<file path="src/rtl/sw_pkg.sv">
// Shared definitions for the Smith-Waterman systolic array host side.
// Holds the datapath widths, the driver state encoding and the symbol
// encoding / substitution constants that the PE score lookup also uses.
package sw_pkg;

    localparam int SYM_W   = 3;
    localparam int SCORE_W = 16;

    typedef enum logic [2:0] {
        IDLE,
        LOAD_Q,
        STREAM_T,
        DRAIN,
        DONE
    } sw_state_e;

    // Symbol 0 is the null symbol seen by an idle PE; 1..7 are residues.
    localparam logic [SYM_W-1:0] SYM_NULL = 3'd0;
    localparam logic [SYM_W-1:0] SYM_A    = 3'd1;
    localparam logic [SYM_W-1:0] SYM_C    = 3'd2;
    localparam logic [SYM_W-1:0] SYM_G    = 3'd3;
    localparam logic [SYM_W-1:0] SYM_T    = 3'd4;

    // Linear-gap scoring used by every PE.
    localparam int MATCH_SCORE  = 2;
    localparam int MISMATCH_PEN = 1;
    localparam int GAP_PEN      = 1;

endpackage

</file>
<file path="src/rtl/sw_array_driver.sv">
// Host-side transmitter for the Smith-Waterman PE chain.
// Loads a NUM_PE-symbol query into the chain, streams a target into PE[0]
// with a per-symbol init flag, drains the pipeline and reports the largest
// max_out value seen from the last PE.
//
// Ports:
//   clk, reset_i                      clock, synchronous active-high reset
//   start_i                           begins a run (only honoured in IDLE)
//   q_valid_i/q_ready_o/q_sym_i       query symbol stream
//   t_valid_i/t_ready_o/t_sym_i/t_last_i  target symbol stream
//   shift_valid_s_o, s_o, valid_s_o   query shift into the chain
//   t_o, init_o                       target symbol / cell-active to PE[0]
//   max_o, v_o, f_o                   PE[0] boundary values (always 0)
//   max_i                             max_out of the last PE
//   score_o, score_valid_o            final score and its one-cycle strobe
//   busy_o, err_o                     run in progress, sticky bubble error
module sw_array_driver
    import sw_pkg::*;
#(
    parameter int NUM_PE = 16
) (
    input  logic               clk,
    input  logic               reset_i,
    input  logic               start_i,
    input  logic               q_valid_i,
    output logic               q_ready_o,
    input  logic [SYM_W-1:0]   q_sym_i,
    input  logic               t_valid_i,
    output logic               t_ready_o,
    input  logic [SYM_W-1:0]   t_sym_i,
    input  logic               t_last_i,
    output logic               shift_valid_s_o,
    output logic [SYM_W-1:0]   s_o,
    output logic               valid_s_o,
    output logic [SYM_W-1:0]   t_o,
    output logic               init_o,
    output logic [SCORE_W-1:0] max_o,
    output logic [SCORE_W-1:0] v_o,
    output logic [SCORE_W-1:0] f_o,
    input  logic [SCORE_W-1:0] max_i,
    output logic [SCORE_W-1:0] score_o,
    output logic               score_valid_o,
    output logic               busy_o,
    output logic               err_o
);

    // One counter width covers both the query index and the drain count.
    localparam int CNT_W = $clog2(NUM_PE + 2);
    localparam logic [CNT_W-1:0] Q_LAST = CNT_W'(NUM_PE - 1);
    localparam logic [CNT_W-1:0] D_LAST = CNT_W'(NUM_PE + 1);

    sw_state_e          state_q, state_d;
    logic [CNT_W-1:0]   q_cnt_q, q_cnt_d;
    logic [CNT_W-1:0]   d_cnt_q, d_cnt_d;
    logic [SCORE_W-1:0] run_max_q, run_max_d;
    logic [SYM_W-1:0]   s_q, s_d;
    logic               shift_q, shift_d;
    logic [SYM_W-1:0]   t_q, t_d;
    logic               init_q, init_d;
    logic [SCORE_W-1:0] score_q, score_d;
    logic               score_valid_q, score_valid_d;
    logic               err_q, err_d;
    logic [SCORE_W-1:0] max_upd;

    // Unsigned running max; idle PEs return 0 so they never win.
    assign max_upd = (max_i > run_max_q) ? max_i : run_max_q;

    always_comb begin
        state_d       = state_q;
        q_cnt_d       = q_cnt_q;
        d_cnt_d       = d_cnt_q;
        run_max_d     = run_max_q;
        s_d           = s_q;
        shift_d       = 1'b0;
        t_d           = t_q;
        init_d        = 1'b0;
        score_d       = score_q;
        score_valid_d = 1'b0;
        err_d         = err_q;
        case (state_q)
            IDLE: begin
                if (start_i) begin
                    state_d   = LOAD_Q;
                    err_d     = 1'b0;
                    run_max_d = '0;
                    q_cnt_d   = '0;
                end
            end
            LOAD_Q: begin
                if (q_valid_i) begin
                    s_d     = q_sym_i;
                    shift_d = 1'b1;
                    q_cnt_d = q_cnt_q + 1'b1;
                    if (q_cnt_q == Q_LAST) state_d = STREAM_T;
                end
            end
            STREAM_T: begin
                run_max_d = max_upd;
                d_cnt_d   = '0;
                if (t_valid_i) begin
                    t_d    = t_sym_i;
                    init_d = 1'b1;
                    if (t_last_i) state_d = DRAIN;
                end else begin
                    // A gap in the target stream would corrupt the
                    // anti-diagonal timing: flag it and finish the run.
                    err_d   = 1'b1;
                    state_d = DRAIN;
                end
            end
            DRAIN: begin
                run_max_d = max_upd;
                d_cnt_d   = d_cnt_q + 1'b1;
                if (d_cnt_q == D_LAST) state_d = DONE;
            end
            DONE: begin
                score_d       = run_max_q;
                score_valid_d = 1'b1;
                state_d       = IDLE;
            end
            default: state_d = IDLE;
        endcase
    end

    always_ff @(posedge clk) begin
        if (reset_i) begin
            state_q       <= IDLE;
            q_cnt_q       <= '0;
            d_cnt_q       <= '0;
            run_max_q     <= '0;
            s_q           <= '0;
            shift_q       <= 1'b0;
            t_q           <= '0;
            init_q        <= 1'b0;
            score_q       <= '0;
            score_valid_q <= 1'b0;
            err_q         <= 1'b0;
        end else begin
            state_q       <= state_d;
            q_cnt_q       <= q_cnt_d;
            d_cnt_q       <= d_cnt_d;
            run_max_q     <= run_max_d;
            s_q           <= s_d;
            shift_q       <= shift_d;
            t_q           <= t_d;
            init_q        <= init_d;
            score_q       <= score_d;
            score_valid_q <= score_valid_d;
            err_q         <= err_d;
        end
    end

    assign q_ready_o       = (state_q == LOAD_Q);
    assign t_ready_o       = (state_q == STREAM_T);
    assign busy_o          = (state_q != IDLE);
    assign shift_valid_s_o = shift_q;
    assign valid_s_o       = shift_q;
    assign s_o             = s_q;
    assign t_o             = t_q;
    assign init_o          = init_q;
    assign max_o           = '0;
    assign v_o             = '0;
    assign f_o             = '0;
    assign score_o         = score_q;
    assign score_valid_o   = score_valid_q;
    assign err_o           = err_q;

endmodule

</file>
<file path="config.mk">
export PLATFORM = asap7
export DESIGN_NAME = sw_array_driver
export DESIGN_NICKNAME = d
export VERILOG_FILES = /design/src/rtl/sw_pkg.sv /design/src/rtl/sw_array_driver.sv
export SDC_FILE = /design/constraint.sdc
export NUM_CORES = 1
export LEC_CHECK = 0
export BUFFER_PORTS_ARGS = -buffer_cell BUFx2_ASAP7_75t_R
export CAP_MARGIN = 25
export CORE_ASPECT_RATIO = 0.8
export CORE_MARGIN = 2
export CORE_UTILIZATION = 30
export CORNER = BC
export CTS_BUF_LIST = BUFx4_ASAP7_75t_R
export DETAILED_ROUTE_END_ITERATION = 10
export PLACE_DENSITY = 0.57
export REMOVE_ABC_BUFFERS = 1
export SLEW_MARGIN = 40
export SYNTH_ARGS = -nofsm -noshare
export SYNTH_HDL_FRONTEND = slang
export SYNTH_SLANG_ARGS = --single-unit
</file>
<file path="constraint.sdc">
# times in ps, capacitances in fF
create_clock -name clk -period 410 [get_ports clk]
set_clock_uncertainty 5 [all_clocks]
set_input_delay 82 -clock clk [delete_from_list [all_inputs] [get_ports clk]]
set_output_delay 82 -clock clk [all_outputs]
set_load 0.5 [all_outputs]
</file>
# Yosys cells after proc, flatten, opt, wreduce, memory -nomap -nowiden

Index checks and enable logic that the tools add are counted.

Flip-flop bits (word level): 55
Input bits: 28
Output and inout port bits: 78

$add $sub $neg: 2
$lt $le $gt $ge: 1
Equal/unequal tests: 13
Multiplexer cells: 20
Bitwise logic cells: 2
Reductions and logical operators: 15

Operators by type and width:

| kind                  | count |
|---|---|
| $mux W16              | 2 |
| $pmux W16 S2          | 1 |
| $pmux W5 S2           | 2 |
| $mux W3               | 6 |
| $gt A16 B16 Y1        | 1 |
| $pmux W3 S4           | 1 |
| $add A5 B1 Y5 const B | 2 |
| $mux W5               | 2 |
| $reduce_and A3 Y1     | 3 |
| $ne A2 B2 Y1 const B  | 4 |
| $reduce_bool A2 Y1    | 4 |
| $eq A3 B2 Y1 const B  | 2 |
| $reduce_or A2 Y1      | 3 |
| $eq A5 B4 Y1 const B  | 1 |
| $eq A5 B5 Y1 const B  | 1 |
| $mux W1               | 5 |
| $reduce_and A5 Y1     | 1 |
| $ne A2 B1 Y1 const B  | 2 |
| $reduce_and A2 Y1     | 2 |
| $eq A3 B1 Y1 const B  | 1 |
| $eq A3 B3 Y1 const B  | 1 |
| $logic_not A3 Y1      | 1 |
| $ne A3 B2 Y1 const B  | 1 |
| $reduce_bool A3 Y1    | 1 |
| other kinds (2)       | 3 |

# Depth between registers and ports, before layout

Gate-level depths: netlist of the first run.

Depth after elaboration: 4
Mapped depth: 8
Depth with buffers taken out: 7

# Least setup slack after synthesis of the first run

Ideal clock, no wire load.

Path kind: input -> register
From: input port max_i[7]
To: register run_max_q[10]
Arrival time: 234.1 ps
Required time: 395.8 ps
Path slack: 161.7 ps
Stages: 7
Buffers on the path: 1
Cell sequence: XOR2x2 -> AND4x1 -> AND5x2 -> AOI21x1 -> OA211x2 -> BUFx6f -> AO32x1

Longest elaborated chain between the ends: 3

RTL lines:

| element                     | line                   | source |
|---|---|---|
| from (decl)                 | sw_array_driver.sv:40  | `input logic [SCORE_W-1:0] max_i,` |
| $gt A16 B16 Y1              | sw_array_driver.sv:66  | `assign max_upd = (max_i > run_max_q) ? max_i : run_max_q;` |
| $ne A2 B1 Y1 (no line)      | -                      |  |
| $reduce_and A3 Y1 (no line) | -                      |  |
| to (signal assigned)        | sw_array_driver.sv:142 | `run_max_q <= run_max_d;` |
| to (decl)                   | sw_array_driver.sv:55  | `logic [SCORE_W-1:0] run_max_q, run_max_d;` |

No other way between the ends.
A chain may end at the register's enable or synchronous reset.

# Final worst setup path of the first run

From: register state_q[2]
To: output port q_ready_o

Longest elaborated chain between the ends: 1

RTL lines:

| element                | line                   | source |
|---|---|---|
| from (decl)            | sw_array_driver.sv:52  | `sw_state_e state_q, state_d;` |
| from (signal assigned) | sw_array_driver.sv:139 | `state_q <= state_d;` |
| $eq A3 B1 Y1           | sw_array_driver.sv:153 | `assign q_ready_o = (state_q == LOAD_Q);` |
| to (decl)              | sw_array_driver.sv:26  | `output logic q_ready_o,` |

No other way between the ends.

==> metrics, run 1 <==
Final Critical Period=about 270 ps; power share of the clock group=0.226; Cell Count, Final, Fillers Out=between 400 and 500; M2 WL=373 um; max cap viols=0; M4 routed WL=roughly 90 um; post-synthesis register bit count=between 50 and 60; RSZ-0062 raised after global routing=false; status=completed; yosys warns=1; gpl congestion=between 0.5 and 0.6; final hold violations=0; Post-CTS Setup Bufs=0; CTS tree=built; synth cell count leaders=BUFx2 (60), INVx1 (58), DFFHQNx1 (55); DRC Markers=0; cts bufs inserted=5; initial core utilization=0.312; global-route total usage across every layer=0.0433; first-pass GRT wire length=1420 um; worst reg2reg startpoint=state_q[0]; vias per inst=around 6; wire per inst=about 1.9 um; cell area after layout=approximately 47 um^2; CP required=around 320 ps; Internal Dissipation=~300 uW; DP Area=between 40 and 50 um^2; IO Count=about 110; clk buf depth=2; gate count of the mapped netlist=around 350; crit path max-delay cell type=DFFHQNx1; largest net degree at the start of global routing=34; Clk Latency, worst-skew pair=around 44 ps; crit path DAT=188 ps; Peak Freq=roughly 3.6 GHz; Post-CTS Resized=0; max incr delay on CP=a little over 60 ps; crit path launch=state_q[2]; CTS H-tree lvls=2; actual slew at the worst max-slew pin=147 ps; share of layout cells above drive strength 1=0.348; CTS root buf=BUFx4; setup TNS=0 ps; Final Setup Violations=0; DR top layer=M5; crit path capture type=output port; clock-pin transition on the worst setup and hold timing paths=between 20 and 25 ps; Core Footprint=135 um^2; leakage power=approximately 0.029 uW; M3 wire len=371 um; Comb pwr share=0.239; crit start category=register; 1st-iter DRT viols=64; Most used DFF post-synth=DFFHQNx1; Sink Count=55; Pwr Density=between 9000 and 10000 nW/um^2; Post-Syn Area=42.2 um^2; total grt overflow=0; period utilisation layout=0.670; routed vias=2890; diode count=0; Post-Route WL=919 um; sw power=about 120 uW; worst hold-check path type=reg2reg; Worst Reg-to-Reg Cells=6; CP Cell Sequence=INVx1 > OR3x1 > INVx1 > BUFx2; nets=428; Area contributors post-synth=DFFHQNx1 (38%), BUFx2 (10%), OA211x2 (8.3%), INVx1 (6.0%), NAND2x1 (5.8%); DP Wirelength=between 700 and 800 um; R2R Path End=state_q[0]; post-route ant nets=0; Reg2Reg Setup Slack=approximately 150 ps; Power Total=between 400 and 500 uW; area grow syn2layout=10.5%; count leader, synth=BUFx2; Peak supply drop=about 0.0017 V; PnR worst setup slack=135 ps; Most common cell on crit path=INVx1; hold-fix buffers at CTS=0; Die Width=about 17 um; share of the synthesized area in the top cell type=0.380; Site Rows=38; vias in the first global route=about 2.7k; Critical Path Sink=q_ready_o; fin. max-slew vios=0; Die Footprint=about 250 um^2; WS Path Type=reg2out; switch share=0.292; Place WS=around 140 ps; part of the power in registers=0.535; sequential fraction of the synthesis area=0.380; fraction of registers with async set/reset=0; Cells after DPL=469; Post-Syn Area per Cell=~0.12 um^2; DRT Pass-1 Iters=2; post-synthesis cell type count=34; dominant cell type by area after synthesis=DFFHQNx1; number of port buffers=57; worst slew margin relative to its limit=0.541; worst-path maximum fanout=9; die height=about 15 um
[area by class of cell]
cell class / instances / area, um^2
tap: 76 / 2.22
fill: 688 / 88.5
multi-input combinational: 174 / 18.9
timing repair buffer: 58 / 4.24
sequential: 55 / 16.0
tie: 48 / 2.10
inverter: 58 / 2.54
clock buffer: 6 / 0.612
[cells in the final DEF, fill, tap and decap left out, types with 8 or more instances in the layout]
| cell type | synthesis | final |
|---|---|---|
| AND2x2 | 11 | 11 |
| OA21x2 | 8 | 8 |
| NAND2x1 | 28 | 28 |
| AO21x1 | 9 | 9 |
| DFFHQNx1 | 55 | 55 |
| OA211x2 | 30 | 30 |
| XOR2x2 | 9 | 9 |
| INVx1 | 58 | 58 |
| TIELOx1 | 1 | 48 |
| AO32x1 | 16 | 16 |
| BUFx2 | 60 | 57 |
[power by group through the flow]
stage | sequential, uW | clock, uW | combinational (uW)
floorplan | 236 | 0 | 76.4
global placement | 237 | 0 | 102
detailed placement | 237 | 0 | 102
CTS | 229 | 99.5 | 102
global route | 230 | 105 | 109
finish | 229 | 96.8 | 102
[state kept, by name, summed over array words and instances, names as in the netlist]
signal           cells
init_o               1
shift_valid_s_o      1
t_o                  3
score_valid_o        1
score_o             16
err_o                1
state_q              3
run_max_q           16
s_o                  3
d_cnt_q              5
q_cnt_q              5
[logic make-up after synthesis]
kind of cell,share of synthesized area
buffers and inverters,0.171
AOI/OAI and AO/OA,0.230
and+or+nand+nor,0.171
DFF,0.380
xor gates and xnor gates,0.0380
adders and majority gates,0.00932
other,0.00104
[worst max-delay path: cells and delay by family, from the launching register on]
family | cells | cell delay [ps]
flops | 1 | 61
buf+inv | 3 | 51
simple gates | 1 | 31
[metal layers]
metal	vias up	track usage
M1	1177	-
M2	1468	0.0933
M3	168	0.0745
M4	77	0.0220
M5	0	0.0242
M6	0	0
M7	-	0
[worst min path at each step]
stage               slack (ps)  cells past startpoint         end        from
floorplan                   35                      1  q_cnt_q[3]  q_cnt_q[3]
global placement            37                      1  q_cnt_q[3]  q_cnt_q[3]
detailed placement          37                      1  q_cnt_q[3]  q_cnt_q[3]
CTS                         38                      1  q_cnt_q[3]  q_cnt_q[3]
global route                39                      1  q_cnt_q[3]  q_cnt_q[3]
finish                      37                      1  q_cnt_q[3]  q_cnt_q[3]
[per-stage QoR]
stage               hold slack, ps   util
floorplan                     35.3      -
global placement              36.9  0.341
detailed placement            37.2  0.341
CTS                           37.8  0.345
global route                  39.1  0.345
finish                        37.4  0.345
Note: power is estimated with default switching activity, not from simulation.
==> inputs of run 2 (changes only) <==
- ABC_AREA: not set -> 1
- PLACE_DENSITY: 0.57 -> 0.58
- clock period: 410 -> 250 ps (I/O delays scaled with it)
==> metrics, run 2 <==
status=completed; max cap viols=0 (unchanged); post-synthesis cell type count=30 (-12%); Sink Count=55 (unchanged); WS Path Type=reg2out; M3 wire len=432 um (+16%); nets=515 (+20%); crit start category=register; number of port buffers=57 (unchanged); total grt overflow=0 (unchanged); diode count=0 (unchanged); synth cell count leaders=INVx1 (81), BUFx2 (62), DFFHQNx1 (55); RSZ-0062 raised after global routing=false; worst-path maximum fanout=11 (+2); post-synthesis register bit count=55 (unchanged); Cells after DPL=562 (+20%); Worst Reg-to-Reg Cells=10 (+4); die height=15.4 um (+5.7%); crit path capture type=output port; commonest non-fill, non-tap cell in the layout=INVx1; Post-Syn Area=49.1 um^2 (+16%); cell area after layout=54.7 um^2 (+17%); actual slew at the worst max-slew pin=99.1 ps (-47.7 ps); Final Util=0.347 (+0.00179); period utilisation layout=0.931; post-route ant nets=0 (unchanged); hold-fix buffers at CTS=0 (unchanged); yosys warns=1 (unchanged); clk buf depth=2 (unchanged); fraction of registers with async set/reset=0 (unchanged); clock-pin transition on the worst setup and hold timing paths=27 ps (+6 ps); fin. max-slew vios=0 (unchanged); Post-Route WL=1090 um (+19%); CTS tree=built; IO Count=106 (unchanged); M4 routed WL=100 um (+11%); 1st-iter DRT viols=36 (-44%); share of the synthesized area in the top cell type=0.326 (-0.0535); Post-Syn Area per Cell=0.114 um^2 (-5.0%); crit path DAT=178 ps (-10 ps); wire per inst=1.92 um (-0.98%); Peak Freq=about 4.3 GHz; Most used DFF post-synth=DFFHQNx1; DRT Pass-1 Iters=4 (+2); DP Area=53.9 um^2 (+17%); global-route total usage across every layer=0.0466 (+0.00331); first-pass GRT wire length=1690 um (+19%); Post-CTS Setup Bufs=0 (unchanged); CTS H-tree lvls=2 (unchanged); cts bufs inserted=5 (unchanged); dominant cell type by area after synthesis=DFFHQNx1; Final Critical Period=between 200 and 250 ps; most frequent cells in the layout=INVx1 (80), BUFx2 (57), DFFHQNx1 (55), OA21x2 (48), TIELOx1 (48); Site Rows=41 (+7.9%); Pwr Density=20100 nW/um^2 (+120%); sequential fraction of the synthesis area=0.326 (-0.0535); DRC Markers=0 (unchanged); setup TNS=0 ps (unchanged); gpl congestion=0.527 (+5.2%); Fill cells=808 (+17%); count leader, synth=INVx1; Area contributors post-synth=DFFHQNx1 (33%), OA21x2 (10%), BUFx2 (9.2%), INVx1 (7.2%), NAND2x1 (5.9%); Die Footprint=283 um^2 (+12%); DP Wirelength=875 um (+23%); Final Setup Violations=0 (unchanged); gate count of the mapped netlist=430 (+23%); Clk Latency, worst-skew pair=48 ps (+4 ps); M2 WL=479 um (+28%); worst slew margin relative to its limit=0.690 (+0.149); CP required=195 ps (-128 ps); routed vias=3368 (+17%); vias in the first global route=3169 (+15%); Hold Slack=9.20 ps (-28.2 ps); largest net degree at the start of global routing=23 (-32%); Hold Path Stages=2 (+1); share of layout cells above drive strength 1=0.334 (-0.0144); worst hold-check path type=in2reg; Die Width=18.3 um (+6.1%); Core Footprint=158 um^2 (+17%); final hold violations=0 (unchanged); area grow syn2layout=11.4%; initial core utilization=0.311 (-0.000904); Peak supply drop=0.00488 V (+190%); Cell Count, Final, Fillers Out=570 (+20%); leakage power=0.0345 uW (+21%); vias per inst=5.91 (-2.9%); CTS root buf=BUFx4
-- run 2: changes by cell type after synthesis, moves of 15 or more --
cell     previous run  this run
AO32x1             16         1
AOI21x1             6        24
INVx1              58        81
NAND3x1             0        18
NOR2x1              7        27
OA211x2            30         4
OA21x2              8        48
-- run 2: worst max-delay path, stage by stage, from the launching register on --
cell and delay [ps]:
DFFHQNx1 56, AND3x1 32, INVx2 20, BUFx2 20
-- run 2: kinds of logic after synthesis --
group	after synthesis	synth area share
and+or+nand+nor	116	0.237
buffers and inverters	146	0.171
adders and majority gates	5	0.0133
DFF	55	0.326
AOI/OAI and AO/OA	93	0.205
other	1	0.000890
xor gates and xnor gates	14	0.0463
-- run 2: metrics by stage --
| step | setup slack (ps) | power, uW |
|---|---|---|
| 3_3_place_gp | 21.1 | 936 |
| 3_5_place_dp | 19.5 | 937 |
| 6_report | 17.3 | 1100 |
| 5_1_grt | 7.35 | 1140 |
| 4_1_cts | 2.25 | 1110 |
| 2_1_floorplan | -59.4 | 815 |
-- run 2: cell type report --
cell class / count / area [um^2] / share of cell area
multi-input cells: 228 / 24.7 / 0.450
flip-flops and latches: 55 / 16.0 / 0.293
repair buffers: 67 / 5.15 / 0.0940
inverters: 82 / 3.62 / 0.0660
well taps: 82 / 2.39 / 0.0437
tie cells: 48 / 2.10 / 0.0383
clock buffers: 5 / 0.510 / 0.00932
clock inverters: 3 / 0.292 / 0.00533
-- run 2: final timing paths --
kind | startpoint | endpoint | slack (ps)
max | state_q[1] | busy_o | 17
max reg2reg | run_max_q[10] | run_max_q[8] | 32
min | t_valid_i | init_o | 9
min reg2reg | q_cnt_q[3] | q_cnt_q[3] | 38
-- run 2: report_power, final --
group	leakage (uW)	total, uW	switching (uW)	internal [uW]
clock	0.000609	180	122	58.3
combinational	0.0249	489	280	208
sequential	0.00904	432	31.5	401
total	0.0345	1100	434	667
-- run 2: timing repair --
| item | in CTS | in global routing |
|---|---|---|
| gates resized for setup | 0 | 1 |
| setup endpoints to repair | 0 | 1 |
| endpoints found under the hold margin | 0 | 0 |
-- run 2: layer usage --
| metal | track usage | vias up | part of all wire |
|---|---|---|---|
| M6 | 0 | 0 | 0 |
| M4 | 0.0238 | 69 | 0.092 |
| M2 | 0.106 | 1761 | 0.44 |
| M7 | 0 | - | 0 |
| M3 | 0.0782 | 180 | 0.40 |
| M5 | 0.0228 | 2 | 0.073 |
| M1 | - | 1356 | - |
